<file path="src/rtl/line_steer_ctrl.sv">
// Line-following steering controller: synchronised, debounced NPAIR sensor pairs feeding a
// FOLLOW/CORNER/TURN/HALT FSM. Optional macro LINE_STEER_HARD_EN enables HARD_LEFT/HARD_RIGHT.
module line_steer_ctrl #(
    parameter int NPAIR         = 3,
    parameter int DEB_CYCLES    = 12_500_000,
    parameter int CORNER_CYCLES = 50_000_000,
    parameter int ACTIVE_LOW    = 1
) (
    input  logic               clk,
    input  logic               rst,
    input  logic [2*NPAIR-1:0] sens,
    input  logic               direction,
    input  logic               run,
    output logic [3:0]         dir,
    output logic [2*NPAIR-1:0] stable_sens,
    output logic [1:0]         state
);
    localparam int DEB_W = $clog2(DEB_CYCLES) + 1;
    localparam int TMR_W = $clog2(CORNER_CYCLES) + 1;

    localparam logic [1:0] S_FOLLOW = 2'd0;
    localparam logic [1:0] S_CORNER = 2'd1;
    localparam logic [1:0] S_TURN   = 2'd2;
    localparam logic [1:0] S_HALT   = 2'd3;

    localparam logic [3:0] D_PROCEED      = 4'b0000;
    localparam logic [3:0] D_VEER_LEFT    = 4'b0101;
    localparam logic [3:0] D_VEER_RIGHT   = 4'b1001;
    localparam logic [3:0] D_NINETY_LEFT  = 4'b0111;
    localparam logic [3:0] D_NINETY_RIGHT = 4'b1011;
    localparam logic [3:0] D_STOP         = 4'b1111;
`ifdef LINE_STEER_HARD_EN
    localparam logic [3:0] D_HARD_LEFT    = 4'b0110;
    localparam logic [3:0] D_HARD_RIGHT   = 4'b1010;
`endif

    logic [2*NPAIR-1:0] line_raw;
    logic [2*NPAIR-1:0] sens_s1_reg, sens_s2_reg, line_prev_reg, stable_reg;
    logic [DEB_W-1:0]   deb_cnt_reg, deb_eff;
    logic               dsync1_reg, dsync2_reg, dprev_reg, dir_chg;
    logic [1:0]         state_reg, state_next;
    logic [TMR_W-1:0]   timer_reg, timer_next;
    logic               side_reg, side_next;
    logic [3:0]         dir_reg, dir_next;
    logic               lp_l, lp_r, sp_l, sp_r;

    // Polarity is normalised before synchronising so reset-cleared flops read as "no line".
    genvar gi;
    generate
        for (gi = 0; gi < 2*NPAIR; gi++) begin : g_pol
            assign line_raw[gi] = (ACTIVE_LOW != 0) ? ~sens[gi] : sens[gi];
        end
    endgenerate

    // A fresh change counts as the first cycle of its own persistence window.
    assign deb_eff = (sens_s2_reg != line_prev_reg) ? '0 : deb_cnt_reg;

    always_ff @(posedge clk) begin
        if (rst) begin
            sens_s1_reg   <= '0;
            sens_s2_reg   <= '0;
            line_prev_reg <= '0;
            stable_reg    <= '0;
            deb_cnt_reg   <= '0;
            dsync1_reg    <= 1'b0;
            dsync2_reg    <= 1'b0;
            dprev_reg     <= 1'b0;
        end else begin
            sens_s1_reg   <= line_raw;
            sens_s2_reg   <= sens_s1_reg;
            line_prev_reg <= sens_s2_reg;
            dsync1_reg    <= direction;
            dsync2_reg    <= dsync1_reg;
            dprev_reg     <= dsync2_reg;
            if (sens_s2_reg == stable_reg) begin
                deb_cnt_reg <= '0;
            end else if (deb_eff == DEB_W'(DEB_CYCLES - 1)) begin
                stable_reg  <= sens_s2_reg;
                deb_cnt_reg <= '0;
            end else if (deb_eff != {DEB_W{1'b1}}) begin
                deb_cnt_reg <= deb_eff + DEB_W'(1);
            end else begin
                deb_cnt_reg <= deb_eff;
            end
        end
    end

    assign dir_chg = dsync2_reg ^ dprev_reg;

    // In reverse the rear pairs lead and the robot's left is the sensor's right.
    assign lp_l = dsync2_reg ? stable_reg[2*(NPAIR-1)]   : stable_reg[1];
    assign lp_r = dsync2_reg ? stable_reg[2*(NPAIR-1)+1] : stable_reg[0];
    assign sp_l = dsync2_reg ? stable_reg[2*(NPAIR-2)]   : stable_reg[3];
    assign sp_r = dsync2_reg ? stable_reg[2*(NPAIR-2)+1] : stable_reg[2];

    always_ff @(posedge clk) begin
        if (rst) begin
            state_reg <= S_HALT;
            timer_reg <= '0;
            side_reg  <= 1'b0;
            dir_reg   <= D_STOP;
        end else begin
            state_reg <= state_next;
            timer_reg <= timer_next;
            side_reg  <= side_next;
            dir_reg   <= dir_next;
        end
    end

    always_comb begin
        state_next = state_reg;
        side_next  = side_reg;
        if (!run) begin
            state_next = S_HALT;
        end else if (dir_chg) begin
            state_next = S_FOLLOW;
        end else begin
            case (state_reg)
                S_FOLLOW: if (!lp_l && !lp_r) state_next = S_CORNER;
                S_CORNER: begin
                    if (lp_l || lp_r) begin
                        state_next = S_FOLLOW;
                    end else if (sp_l ^ sp_r) begin
                        state_next = S_TURN;
                        side_next  = sp_r;
                    end else if (timer_reg == TMR_W'(CORNER_CYCLES - 1)) begin
                        state_next = S_HALT;
                    end
                end
                S_TURN: begin
                    if (lp_l && lp_r)
                        state_next = S_FOLLOW;
                    else if (timer_reg == TMR_W'(CORNER_CYCLES - 1))
                        state_next = S_HALT;
                end
                default: if (lp_l && lp_r) state_next = S_FOLLOW;
            endcase
        end
        if (state_next != state_reg)
            timer_next = '0;
        else if ((state_reg == S_CORNER || state_reg == S_TURN) && timer_reg != {TMR_W{1'b1}})
            timer_next = timer_reg + TMR_W'(1);
        else if (state_reg == S_CORNER || state_reg == S_TURN)
            timer_next = timer_reg;
        else
            timer_next = '0;
    end

    // Output follows the state being entered so dir and state always agree.
    always_comb begin
        dir_next = D_STOP;
        case (state_next)
            S_FOLLOW: begin
                if (lp_l && lp_r) begin
                    dir_next = D_PROCEED;
                end else if (lp_l) begin
                    dir_next = D_VEER_LEFT;
`ifdef LINE_STEER_HARD_EN
                    if (sp_l && !sp_r) dir_next = D_HARD_LEFT;
`endif
                end else if (lp_r) begin
                    dir_next = D_VEER_RIGHT;
`ifdef LINE_STEER_HARD_EN
                    if (sp_r && !sp_l) dir_next = D_HARD_RIGHT;
`endif
                end else begin
                    dir_next = D_PROCEED;
                end
            end
            S_CORNER: dir_next = D_PROCEED;
            S_TURN:   dir_next = side_next ? D_NINETY_RIGHT : D_NINETY_LEFT;
            default:  dir_next = D_STOP;
        endcase
    end

    assign dir         = dir_reg;
    assign state       = state_reg;
    assign stable_sens = stable_reg;
endmodule

</file>
<file path="config.mk">
export PLATFORM = ihp-sg13g2
export DESIGN_NAME = line_steer_ctrl
export DESIGN_NICKNAME = d
export VERILOG_FILES = /design/src/rtl/line_steer_ctrl.sv
export SDC_FILE = /design/constraint.sdc
export NUM_CORES = 1
export LEC_CHECK = 0
export BUFFER_PORTS_ARGS = -buffer_cell sg13g2_buf_2
export CORE_MARGIN = 25
export CORE_UTILIZATION = 40
export CTS_BUF_LIST = sg13g2_buf_4
export DETAILED_ROUTE_END_ITERATION = 10
export PLACE_DENSITY_LB_ADDON = 0.15
export SLEW_MARGIN = 30
export SYNTH_ARGS = -nofsm -noshare
export SYNTH_HDL_FRONTEND = slang
export SYNTH_SLANG_ARGS = --single-unit
</file>
<file path="constraint.sdc">
create_clock -name clk -period 1.9 [get_ports clk]
set_input_delay 0.19 -clock clk [delete_from_list [all_inputs] [get_ports clk]]
set_output_delay 0.19 -clock clk [all_outputs]
set_load 0.02 [all_outputs]
</file>
# == After elaboration in Yosys (flattened, before gate mapping) ==
# Index checks and enable logic that the tools add are counted.
# classes
mux,27
n_addsub,2
bitwise,9
n_reduce_logical,12
n_eq_ne,12
# ops
op,n
two-way mux 27 bit,2
two-way mux 25 bit,2
adder 27 x 1 -> 27 bit (second input constant),1
== test 27 x 26 -> 1 bit (second input constant),1
inequality test 27 bit (second input constant),1
adder 25 x 1 -> 25 bit (second input constant),1
== test 25 x 24 -> 1 bit (second input constant),1
inequality test 25 bit (second input constant),1
two-way mux 2 bit,8
two-way mux 4 bit,4
one-hot mux 4 bit (3 select lines),1
two-way mux 1 bit,9
NOT 1 bit,7
== test 6 bit,1
inequality test 6 bit,1
one-hot mux 2 bit (3 select lines),1
== test 2 x 1 -> 1 bit (second input constant),2
== test 2 bit (second input constant),2
zero test 2 bit,2
logical AND 1 bit,3
OR reduction 3 bit,1
zero test 1 bit,2
logical OR 1 bit,2
inequality test 2 x 1 -> 1 bit (second input constant),1
4 further kinds,5
# totals
regBits,86
word_cells,74
out_inout_bits,12

# == Longest topological paths before layout ==
# Gate-level depths: netlist of run 1.
# logic_depth
ltp_word,9
mapped_depth,11
depth_no_buf,6

# == Least setup slack after synthesis of run 1 ==
# Ideal clock, no wire load.
# synth_path
path_type,register to register
start,register timer_reg[2]
end,register timer_reg[17]
synth_period_minus_slack_ps,1543
n_path_buf,3
setup_time_ps,136
arrival_time_ps,1406
t_required_ps,1764
slack_ps,357
stages_incl_launch_ff,10
path_cell_list,dfrbpq_1 nand4_1 nor2_2 nand4_1 buf_4 a221oi_1 mux2_2 buf_16 buf_16 nor4_2
# synth_between
elab_chain_len,9
word_cells_on_any_way,15
# synth_lines
item,line_no,rtl
start: declaration,42,"logic [TMR_W-1:0] timer_reg, timer_next;"
start signal: assignment,104,timer_reg <= timer_next;
== test 27 x 26 -> 1 bit,"126, 133",
two-way mux 2 bit,"126, 133",
two-way mux 2 bit,123,end else if (sp_l ^ sp_r) begin
two-way mux 2 bit,121,if (lp_l || lp_r) begin
one-hot mux 2 bit (3 select lines),118,case (state_reg)
two-way mux 2 bit,115,end else if (dir_chg) begin
two-way mux 2 bit,113,if (!run) begin
inequality test 2 bit,139,if (state_next != state_reg)
OR reduction 2 bit (no source line),-,
# Several ways; a longest one is shown, not always the timed one.
# A chain may end at the register's enable or synchronous reset.

# == Final worst setup path of run 1 ==
# layout_path
start,register dsync2_reg
end,register timer_reg[16]
# layout_between
elab_chain_len,9
word_cells_on_any_way,21
# layout_lines
item,line_no,rtl
start: declaration,40,"logic dsync1_reg, dsync2_reg, dprev_reg, dir_chg;"
start signal: assignment,73,dsync2_reg <= dsync1_reg;
"two-way mux 1 bit, on equally long branches",-,
bitwise XOR 1 bit / zero test 1 bit (equally long branches),"123, 119",
two-way mux 2 bit / logical AND 1 bit (equally long branches),"123, 119",
"two-way mux 2 bit, on equally long branches","121, 119",
one-hot mux 2 bit (3 select lines),118,
two-way mux 2 bit *,115,
two-way mux 2 bit *,113,
inequality test 2 bit *,139,
OR reduction 2 bit (no source line) *,-,
# Mark *: on every way between the ends. The rest lies on a longest branch, timed or not.

==> impl_results.md, run 1 <==
- Capturing point of the worst reg2reg path: timer_reg[16]
- Setup CP Type: flip-flop to flip-flop
- Total number of vias: between 3k and 4k
- Nets: ~650
- Placeable Area: about 21,000 um2
- DRT Pass-1 Iters: 4
- CP arrival: 1.85 ns
- Startpoint Class: flip-flop
- MaxCap Viol Count: 0
- Metal4 wire length: approximately 140 um
- Sw Pwr: about 550 uW
- Initial Util: a little over two fifths
- Post-CTS setup buffers: 0
- Avg Cell Area, Syn: between 15 and 20 um2
- Peak VDD IR: roughly 0.0034 V
- Boundary Pins: 22
- Die span in x: approximately 200 um
- Routed vias/inst: between 5 and 6
- Crit. End Element: flip-flop
- Flops & latches, synth: 86
- Chip Height: between 150 and 200 um
- H-tree Lvls: 4
- Largest net degree at the start of global routing: 17
- Critical Path End: timer_reg[16]
- Combinational Power Share: approximately 5.3%
- Vias in the first global route: around 3.9k
- Seq pwr share: between 70% and 80%
- Area leader, netlist: dfrbpq_1
- Status: finished, violations left
- Routed Metal2 length: between 7000 and 8000 um
- Hold WS: ~0.057 ns
- Worst R2R Path Depth: 9
- Worst setup startpoint: dsync2_reg
- First-pass GRT wire length: approximately 23,000 um
- HP Class: input pin to flip-flop
- Clk buf depth: 2
- Final hold vios: 0
- Slew Limit Fails: 0
- Critical Path Fanout Max: 8
- Worst Clk Skew: between 0.008 and 0.009 ns
- Top-area cell type share of the netlist area: 47.7%
- Finish-stage setup viols: 0
- Antenna viol nets, final: 0
- Mapped Area: slightly below 9000 um2
- Gr ovfl total: 0
- Final WL: 13,900 um
- Clock group share of total power: between 20% and 30%
- Failing checks: fanout limit
- Maximum clock frequency: between 0.5 and 0.6 GHz
- Sw Ratio: between 10% and 20%
- Routed WL per cell: between 20 and 25 um
- Tap cell count: 0
- Setup TNS: 0 ns
- Die ar.: just under 40,000 um2
- CTS clk-pin slew, worst paths: around 0.050 ns
- Std-Cell Rows: 38
- Area delta synth->final: 11.2%
- Min Tclk post-route: about 1.7 ns
- P_leak: 0.741 uW
- Sequential area share after synthesis: 47.7%
- Ranking of synthesized cells by area: dfrbpq_1 48%, nor4_2 4.9%, xnor2_1 3.6%
- CTS tree: done
- Relative slew slack: a little under nine tenths
- Gr usage total: under 10%
- Total CTS buffers: 17
- Max-fanout violation count: 1
- CP required: a little over 2 ns
- Routability cong.: between 0.4 and 0.5
- Drt first-iter violations: 177
- Most common flop cell mapped by yosys: dfrbpq_1
- R2R setup slack: about 0.21 ns
- Ant diodes: 0
- RSZ-0062 raised after global routing: false
- Synthesis Warnings: 1
- Post-Syn Instances: around 510
- Residual DRC count: 0
- Share of cells above drive strength 1: between 10% and 20%
- Largest register FFs: 27
- Int Pwr: between 2000 and 3000 uW
- Clock sinks: 86
- IO buf count: 21
- Distinct cells, synth: 35
- Dpl hpwl: between 10,000 and 15,000 um
- Reg2Reg Launch Point: dsync2_reg
- Initial antenna violation count: 0
- Pwr/cell area: roughly 350 nW/um2
- Final period util: around 90%
- Routed wl Metal3: 6540 um
- Clk Latency, worst-skew pair: just over 0.3 ns
- Worst Tran Pin Value: 0.343 ns
- Root buf cell: buf_4
## repair_timing
item,CTS,global route
endpoints found under the setup margin,0,1
gates resized for setup,0,1
hold buffers,6,1
endpoints found under the hold margin,6,1
## through the flow
step	cells	total power, uW	utilization, %	area [um2]	worst slack (ns)
finish	647	3410	46.3	9830	0.209
global route	647	3550	46.3	9830	0.0428
floorplan	596	2640	-	9460	0.357
global placement	613	2670	44.3	9410	0.239
detailed placement	613	2670	44.3	9410	0.199
CTS	646	3440	46.2	9810	0.183
## cell usage after synthesis, types with 6 or more instances
| cell | number |
|---|---|
| buf_4 | 8 |
| o21ai_1 | 20 |
| and2_1 | 13 |
| nor2_1 | 29 |
| nor3_1 | 18 |
| nor4_2 | 20 |
| buf_1 | 18 |
| xnor2_1 | 22 |
| xor2_1 | 20 |
| buf_2 | 18 |
| nor2b_1 | 28 |
| nand4_1 | 17 |
| nand3_1 | 22 |
| a221oi_1 | 6 |
| inv_1 | 17 |
| dfrbpq_1 | 86 |
| mux2_1 | 9 |
| nor4_1 | 17 |
| nand2_1 | 34 |
| a21oi_1 | 33 |
| and3_1 | 9 |
| and4_1 | 10 |
| nand2b_1 | 8 |
## layout make-up
type | count | area (um2)
fill | 1279 | 11400
inverter | 17 | 92.5
timing repair buffer | 73 | 639
clock inverter | 10 | 54.4
tie | 86 | 624
multi-input combinational | 358 | 3960
sequential | 86 | 4210
clock buffer | 17 | 247
## how the worst min path moves through the flow
stage / slack [ns] / startpoint / cells past startpoint / endpoint
5_1_grt: 0.02 / rst / 2 / sens_s1_reg[2]
3_5_place_dp: 0.25 / sens_s1_reg[0] / 1 / sens_s2_reg[0]
2_1_floorplan: 0.24 / sens[2] / 1 / sens_s1_reg[2]
6_report: 0.06 / rst / 2 / dsync1_reg
3_3_place_gp: 0.25 / sens_s1_reg[0] / 1 / sens_s2_reg[0]
4_1_cts: 0.02 / direction / 2 / dsync1_reg
## power groups by stage
stage | combinational, uW | clock, uW | sequential [uW]
floorplan | 141 | 0 | 2500
global placement | 169 | 0 | 2500
detailed placement | 170 | 0 | 2500
CTS | 178 | 799 | 2470
global route | 204 | 876 | 2470
finish | 180 | 763 | 2470
## logic make-up (layout without fill, tap and decap cells)
| family | count (synthesis) | count (layout) | share of synthesized area (%) |
|---|---|---|---|
| AND/OR/NAND/NOR | 241 | 241 | 28.5 |
| flip-flops | 86 | 86 | 47.7 |
| buffers and inverters | 66 | 117 | 7.55 |
| AO/OA/AOI/OAI | 65 | 65 | 7.24 |
| XOR/XNOR | 42 | 42 | 6.90 |
| multiplexers | 10 | 10 | 2.07 |
| other | 1 | 86 | 0.0821 |
## placed cells by master, fill, tap and decap left out, drive strengths merged, types with 10 or more instances in the layout
| cell type | n |
|---|---|
| nand4 | 17 |
| inv | 27 |
| nand3 | 22 |
| buf | 83 |
| o21ai | 20 |
| xor2 | 20 |
| xnor2 | 22 |
| nor2 | 31 |
| nor2b | 28 |
| nor3 | 20 |
| tiehi | 86 |
| and4 | 10 |
| dfrbpq | 86 |
| a21oi | 33 |
| nand2 | 34 |
| nor4 | 37 |
| mux2 | 10 |
| and2 | 13 |
## critical path, stage by stage, from the launching register on
cell and delay, ns:
dfrbpq_1 0.25, buf_1 0.17, nand3b_1 0.12, nand3_1 0.10
buf_1 0.14, o21ai_1 0.06, a21oi_1 0.08, mux2_1 0.22
buf_1 0.25, nor4_2 0.16
## layer usage
| metal | GRT usage, % | share of wire (%) |
|---|---|---|
| Metal5 | 0 | 0 |
| Metal4 | 0 | 0.98 |
| Metal2 | 12.2 | 52 |
| Metal3 | 8.48 | 47 |
(Power assumes the default switching activity.)
==> run 2, diff against run 1 <==
- CORE_MARGIN: 25 -> 30
- CORE_UTILIZATION: 40 -> 45
- SLEW_MARGIN: 30 -> 40
==> run 2 against run 1 <==
Effect of this change:
- the flow still finishes with violations (fanout limit)
- highest routed layer unchanged
- largest power group unchanged
- global-route usage shrank 0.43 points
- largest cell class unchanged
- sequential share of layout area is 0.17 points higher
- worst setup slack gained 0.0054 ns
- via count fell by 0.14%
==> impl_results.md, run 2 (synthesized netlist as in run 1, its figures left out) <==
- Status: finished, violations left
- Failing checks: fanout limit
- Startpoint Class: flip-flop
- Gr usage total: approximately 4.6%
- Worst Tran Pin Value: 0.371 ns
- Slew Limit Fails: 0
- Metal4 global-route usage: 0%
- Die ar.: roughly 40,000 um2
- Crit. End Element: flip-flop
- Setup CP Type: flip-flop to flip-flop
- Chip Height: 200 um
- # fillers: 1,125
- Min Tclk post-route: ~1.7 ns
- Most frequent cells in the layout: 86 x dfrbpq_1, 86 x tiehi, 42 x buf_1
- Dpl hpwl: just under 10,000 um
- Residual DRC count: 0
- DRT Pass-1 Iters: 4
- GR Layer Usage Metal2: around an eighth
- Pwr/cell area: roughly 350 nW/um2
- Nets: 647
- Gr ovfl total: 0
- Total CTS buffers: 17
- Routed vias/inst: about 5.6
- CTS clk-pin slew, worst paths: approximately 0.050 ns
- CTS tree: done
- Antenna viol nets, final: 0
- RSZ-0062 raised after global routing: false
- IO buf count: 21
- P_leak: about 0.64 uW
- Finish-stage setup viols: 0
- CP arrival: 1.82 ns
- Routed WL per cell: around 21 um
- Share of cells above drive strength 1: slightly above 10%
- Area delta synth->final: 10.8%
- Final period util: about nine tenths
- Setup TNS: 0 ns
- Crit-path max cell delay: approximately 0.28 ns
- Max-fanout violation count: 1
- Largest net degree at the start of global routing: 17
- Multi-input gate area: ~4000 um2
- R2R setup slack: 0.21 ns
- Initial antenna violation count: 0
- Placeable Area: approximately 20,000 um2
- Post-DP Area: ~9400 um2
- Largest register FFs: 27
- Cts repair resizes: 0
- MaxCap Viol Count: 0
- Vias in the first global route: about 3.6k
- Root buf cell: buf_4
- Initial Util: between 40% and 50%
- Tap cell count: 0
- Global route hottest layer: Metal2
- First-pass GRT wire length: around 22,000 um
- Worst Clk Skew: 0.00913 ns
- Drt first-iter violations: between 150 and 200
- Metal3 usage in global routing: 6.99%
- Boundary Pins: 22
- Peak VDD IR: about 0.0039 V
- Clk Latency, worst-skew pair: roughly 0.28 ns
- Storage cell area: between 4000 and 5000 um2
- HP Class: input pin to flip-flop
- Total number of vias: around 3.6k
- Clk buf depth: 2
- Relative slew slack: 85.2%
- Worst-path cell chain: and4_1 -> and2_1 -> nand4_1 -> a221oi_1 -> mux2_2 -> buf_1 -> nor4_1
- Maximum clock frequency: 0.593 GHz
- CP required: between 2 and 2.5 ns
- Die span in x: 200 um
- Final hold vios: 0
- Critical Path Fanout Max: 7
- Clock sinks: 86
- Final WL: about 13,000 um
- H-tree Lvls: 4
- Final instance area: about 9800 um2
- Ant diodes: 0
- Routability cong.: approximately 0.48
- Std-Cell Rows: 37
- Crit-path slowest cell: mux2_2
==> run 2: cell types whose count changed in the layout (fill, tap and decap cells not counted) <==
cell and delta:
nor4_2 -1, buf_1 +1, dlygate4sd3_1 -1, nor4_1 +1, buf_2 -2
==> run 2: final cells by class <==
class,count,share of cell area (%)
sequential,86,43.0
multi-input combinational,358,40.4
tie,86,6.37
timing repair buffer,71,6.24
clock buffer,17,2.52
inverter,17,0.945
clock inverter,10,0.556
==> run 2: through the flow <==
stage	std cells	hold slack [ns]	power, uW	util [%]	worst slack [ns]
final	645	0.0570	3400	50.1	0.215
after CTS	642	0.00149	3440	49.9	0.197
after global placement	612	0.248	2670	48.1	0.294
after global routing	645	0.0178	3530	50.1	0.0559
after detailed placement	612	0.250	2670	48.1	0.215
after floorplan	596	0.243	2640	-	0.357
==> run 2: worst paths after layout <==
path | start | to | depth (start not counted)
worst max-delay path | timer_reg[19] | timer_reg[6] | 7
worst min-delay path | direction | dsync1_reg | 2
worst min register to register | dsync1_reg | dsync2_reg | 1
worst max register to register | timer_reg[19] | timer_reg[6] | 7
==> run 2: where the power goes <==
group	switching (uW)	internal, uW	total [uW]
logic	114	59.7	174
clock network	417	343	760
registers	12.2	2460	2470
total	543	2860	3400
==> run 2: layer usage <==
metal | vias to the layer above | wire length [um]
Metal1 | 2016 | -
Metal2 | 1578 | 7620
Metal3 | 38 | 5560
Metal4 | 0 | 156
Metal5 | - | 0
==> run 2: repair_timing <==
item / CTS / global route
setup buffers: 0 / 0
endpoints found under the hold margin: 3 / 3
setup endpoints to repair: 0 / 0
hold buffers: 3 / 3
==> run 2: worst max-delay path, delay by kind of cell (launching register included) <==
kind	cells	cell delay (ns)
simple gates	4	0.65
flops	1	0.24
mux	1	0.28
buf+inv	1	0.18
compound gates	1	0.18
==> run 3, diff against run 2 <==
- ABC_AREA: unset -> 1
- SKIP_CTS_REPAIR_TIMING: unset -> 1
==> run 3 against run 2 <==
Effect of this change:
- hold slack got worse by 0.0040 ns
- critical path depth rose by 8
- critical endpoint is now deb_cnt_reg[1]
- routed wire length rose by 8.3%
- final cell count rose by 23%
- the flow finishes with violations (fanout limit, setup timing)
- largest power group unchanged
- critical path type unchanged
- clock power rose by 2%
- largest cell class unchanged
- die area fell by 6.2%
- first-iteration DRC count rose by 39%
- maximum frequency fell by 20%
- core utilization rose by 12 points
- design area rose by 11%
==> impl_results.md, run 3 <==
- Status: finished, violations left
- Failing checks: fanout limit, setup timing
- Synthesis Warnings: 1
- Vias in the first global route: 3,803
- Delay-heaviest family, CP: simple AND/OR/NAND/NOR gates
- Std-Cell Rows: 35
- Largest register FFs: 27
- Critical Path Fanout Max: 7
- Gr usage total: under 10%
- Antenna viol nets, final: 0
- Final instance area: 10,900 um2
- Clock sinks: 86
- Setup CP Type: flip-flop to flip-flop
- Residual DRC count: 0
- Sw Ratio: 16.3%
- MaxCap Viol Count: 0
- Total CTS buffers: 17
- Most frequent cells in the layout: 104 x buf_1, 87 x inv_1, 86 x tiehi
- Cell depth of the worst setup path: 15
- Ant diodes: 0
- Reg2Reg Launch Point: sens_s2_reg[4]
- Share of cells above drive strength 1: between 20% and 30%
- Int Pwr: 2890 uW
- Drt first-iter violations: 240
- Startpoint Class: flip-flop
- Max-fanout violation count: 1
- Capturing point of the worst reg2reg path: deb_cnt_reg[1]
- Clk buf depth: 2
- Metal4 wire length: around 530 um
- Ranking of synthesized cells by area: dfrbpq_1 52%, a21oi_1 6.6%, nand2_1 5.7%
- Largest net degree at the start of global routing: 17
- Final hold vios: 0
- Sequential area share after synthesis: 52.3%
- Relative slew slack: around nine tenths
- Routed Metal2 length: 8240 um
- Avg Cell Area, Syn: around 15 um2
- Sw Pwr: roughly 560 uW
- Mapped Area: ~8100 um2
- Distinct cells, synth: 28
- Routed wl Metal3: between 5000 and 6000 um
- Top-area cell type share of the netlist area: between 50% and 60%
- Final WL: around 14,000 um
- Flops & latches, synth: 86
- CP arrival: approximately 2.3 ns
- Critical path buffer and inverter count: 3
- Routed vias/inst: about 5.1
- DRT Pass-1 Iters: 5
- Setup TNS: -6.89 ns
- Crit-path max cell delay: ~0.20 ns
- Post-DP Area: around 9500 um2
- Gr ovfl total: 0
- Pwr/cell area: ~320 nW/um2
- Commonest non-fill, non-tap cell in the layout: buf_1
- H-tree Lvls: 4
- Core Util, Final: about three fifths
- Die span in x: 194 um
- Initial Util: 45.7%
- Worst Tran Pin Value: approximately 0.25 ns
- Final period util: 111%
- Boundary Pins: 22
- Most frequent cells after synthesis: 86 x dfrbpq_1, 80 x inv_1, 63 x nand2_1
- Die ar.: about 38,000 um2
- Worst-path cell chain: xnor2_1 -> nand2_2 -> nor2_2 -> nand4_1 -> nor3_2 -> nand4_1 -> nor3_2 -> buf_1 -> nand2_2 -> nor4_2 -> nand3_1 -> nand3b_1 -> buf_8 -> buf_8 -> a21oi_2
- Area delta synth->final: 35.5%
- Worst setup startpoint: sens_s2_reg[4]
- Maximum clock frequency: roughly 0.48 GHz
- Crit-path slowest cell: dfrbpq_1
- Clock group share of total power: between 20% and 30%
- Initial antenna violation count: 0
- Crit. End Element: flip-flop
- Dpl hpwl: between 10,000 and 15,000 um
- Combinational Power Share: a little over 6%
- P_leak: between 0.4 and 0.5 uW
- Nets: around 790
- CTS clk-pin slew, worst paths: 0.05 ns
- Final worst-path setup slack: -0.202 ns
- Most common flop cell mapped by yosys: dfrbpq_1
- Area leader, netlist: dfrbpq_1
- First-pass GRT wire length: around 22,000 um
- Finish-stage setup viols: 48
- Routed WL per cell: between 15 and 20 um
- Chip Height: a little under 200 um
- Worst Clk Skew: between 0.01 and 0.015 ns
- Tap cell count: 0
- R2R setup slack: -0.20 ns
- Worst R2R Path Depth: 15
- Root buf cell: buf_4
- Top-count cell post-synth: dfrbpq_1
- CP required: a little over 2 ns
- Peak VDD IR: 0.00495 V
- Critical Path End: deb_cnt_reg[1]
- CTS tree: done
- Clk Latency, worst-skew pair: 0.29 ns
- RSZ-0062 raised after global routing: true
- Total number of vias: around 4.0k
- Placeable Area: around 18,000 um2
- Slew Limit Fails: 0
- IO buf count: 21
- Post-Syn Instances: around 530
- Seq pwr share: between 70% and 80%
- Min Tclk post-route: approximately 2.1 ns
- HP Class: input pin to flip-flop
- Routability cong.: about 0.49
==> run 3: cell count changes after synthesis, moves of 12 or more <==
cell | previous run | this run
nand2_1 | 34 | 63
xor2_1 | 20 | 8
nor2_1 | 29 | 54
nor2b_1 | 28 | 15
inv_1 | 17 | 80
a21oi_1 | 33 | 59
and2_1 | 13 | 1
nor4_2 | 20 | 0
buf_2 | 18 | 4
==> run 3: cell type report <==
| type | count | area (um2) |
|---|---|---|
| clock inverters | 15 | 81.6 |
| tie cells | 86 | 624 |
| multi-input cells | 345 | 3620 |
| flip-flops and latches | 86 | 4220 |
| clock buffers | 17 | 247 |
| repair buffers | 162 | 1630 |
| fillers | 912 | 6730 |
| inverters | 83 | 494 |
==> run 3: worst min-delay path by stage <==
stage / from / endpoint / slack [ns] / cells past startpoint
floorplan: sens[2] / sens_s1_reg[2] / 0.24 / 1
global placement: dsync1_reg / dsync2_reg / 0.25 / 1
detailed placement: dsync1_reg / dsync2_reg / 0.25 / 1
CTS: sens[2] / sens_s1_reg[2] / -0.01 / 2
global route: direction / dsync1_reg / 0.02 / 2
finish: direction / dsync1_reg / 0.05 / 2
==> run 3: per-stage QoR <==
stage          std cells  power [uW]  hold slack, ns  setup WS (ns)
2_1_floorplan        619        2600           0.243         -0.151
3_3_place_gp         718        2650           0.248         -0.144
3_5_place_dp         718        2660           0.249         -0.174
4_1_cts              750        3430         -0.0119         -0.191
5_1_grt              794        3570          0.0210         -0.375
6_report             794        3450          0.0530         -0.202
==> run 3: routing by layer <==
layer | vias to the layer above | track usage [%] | share of wire [%]
Metal5 | - | 0 | 0.014
Metal4 | 2 | 0 | 3.7
Metal3 | 100 | 7.46 | 39
Metal2 | 1714 | 13.1 | 57
Metal1 | 2217 | - | -
==> run 3: logic make-up after synthesis <==
group / synth area share [%]
AND/OR/NAND/NOR: 22.9
buffers and inverters: 7.65
AO/OA/AOI/OAI: 10.9
flip-flops: 52.3
XOR/XNOR: 6.12
other: 0.0901
==> run 3: power groups by stage <==
stage / logic, uW / registers [uW] / clock network [uW]
2_1_floorplan: 96.9 / 2500 / 0
3_3_place_gp: 157 / 2500 / 0
3_5_place_dp: 161 / 2500 / 0
4_1_cts: 162 / 2460 / 806
5_1_grt: 235 / 2460 / 876
6_report: 211 / 2460 / 777
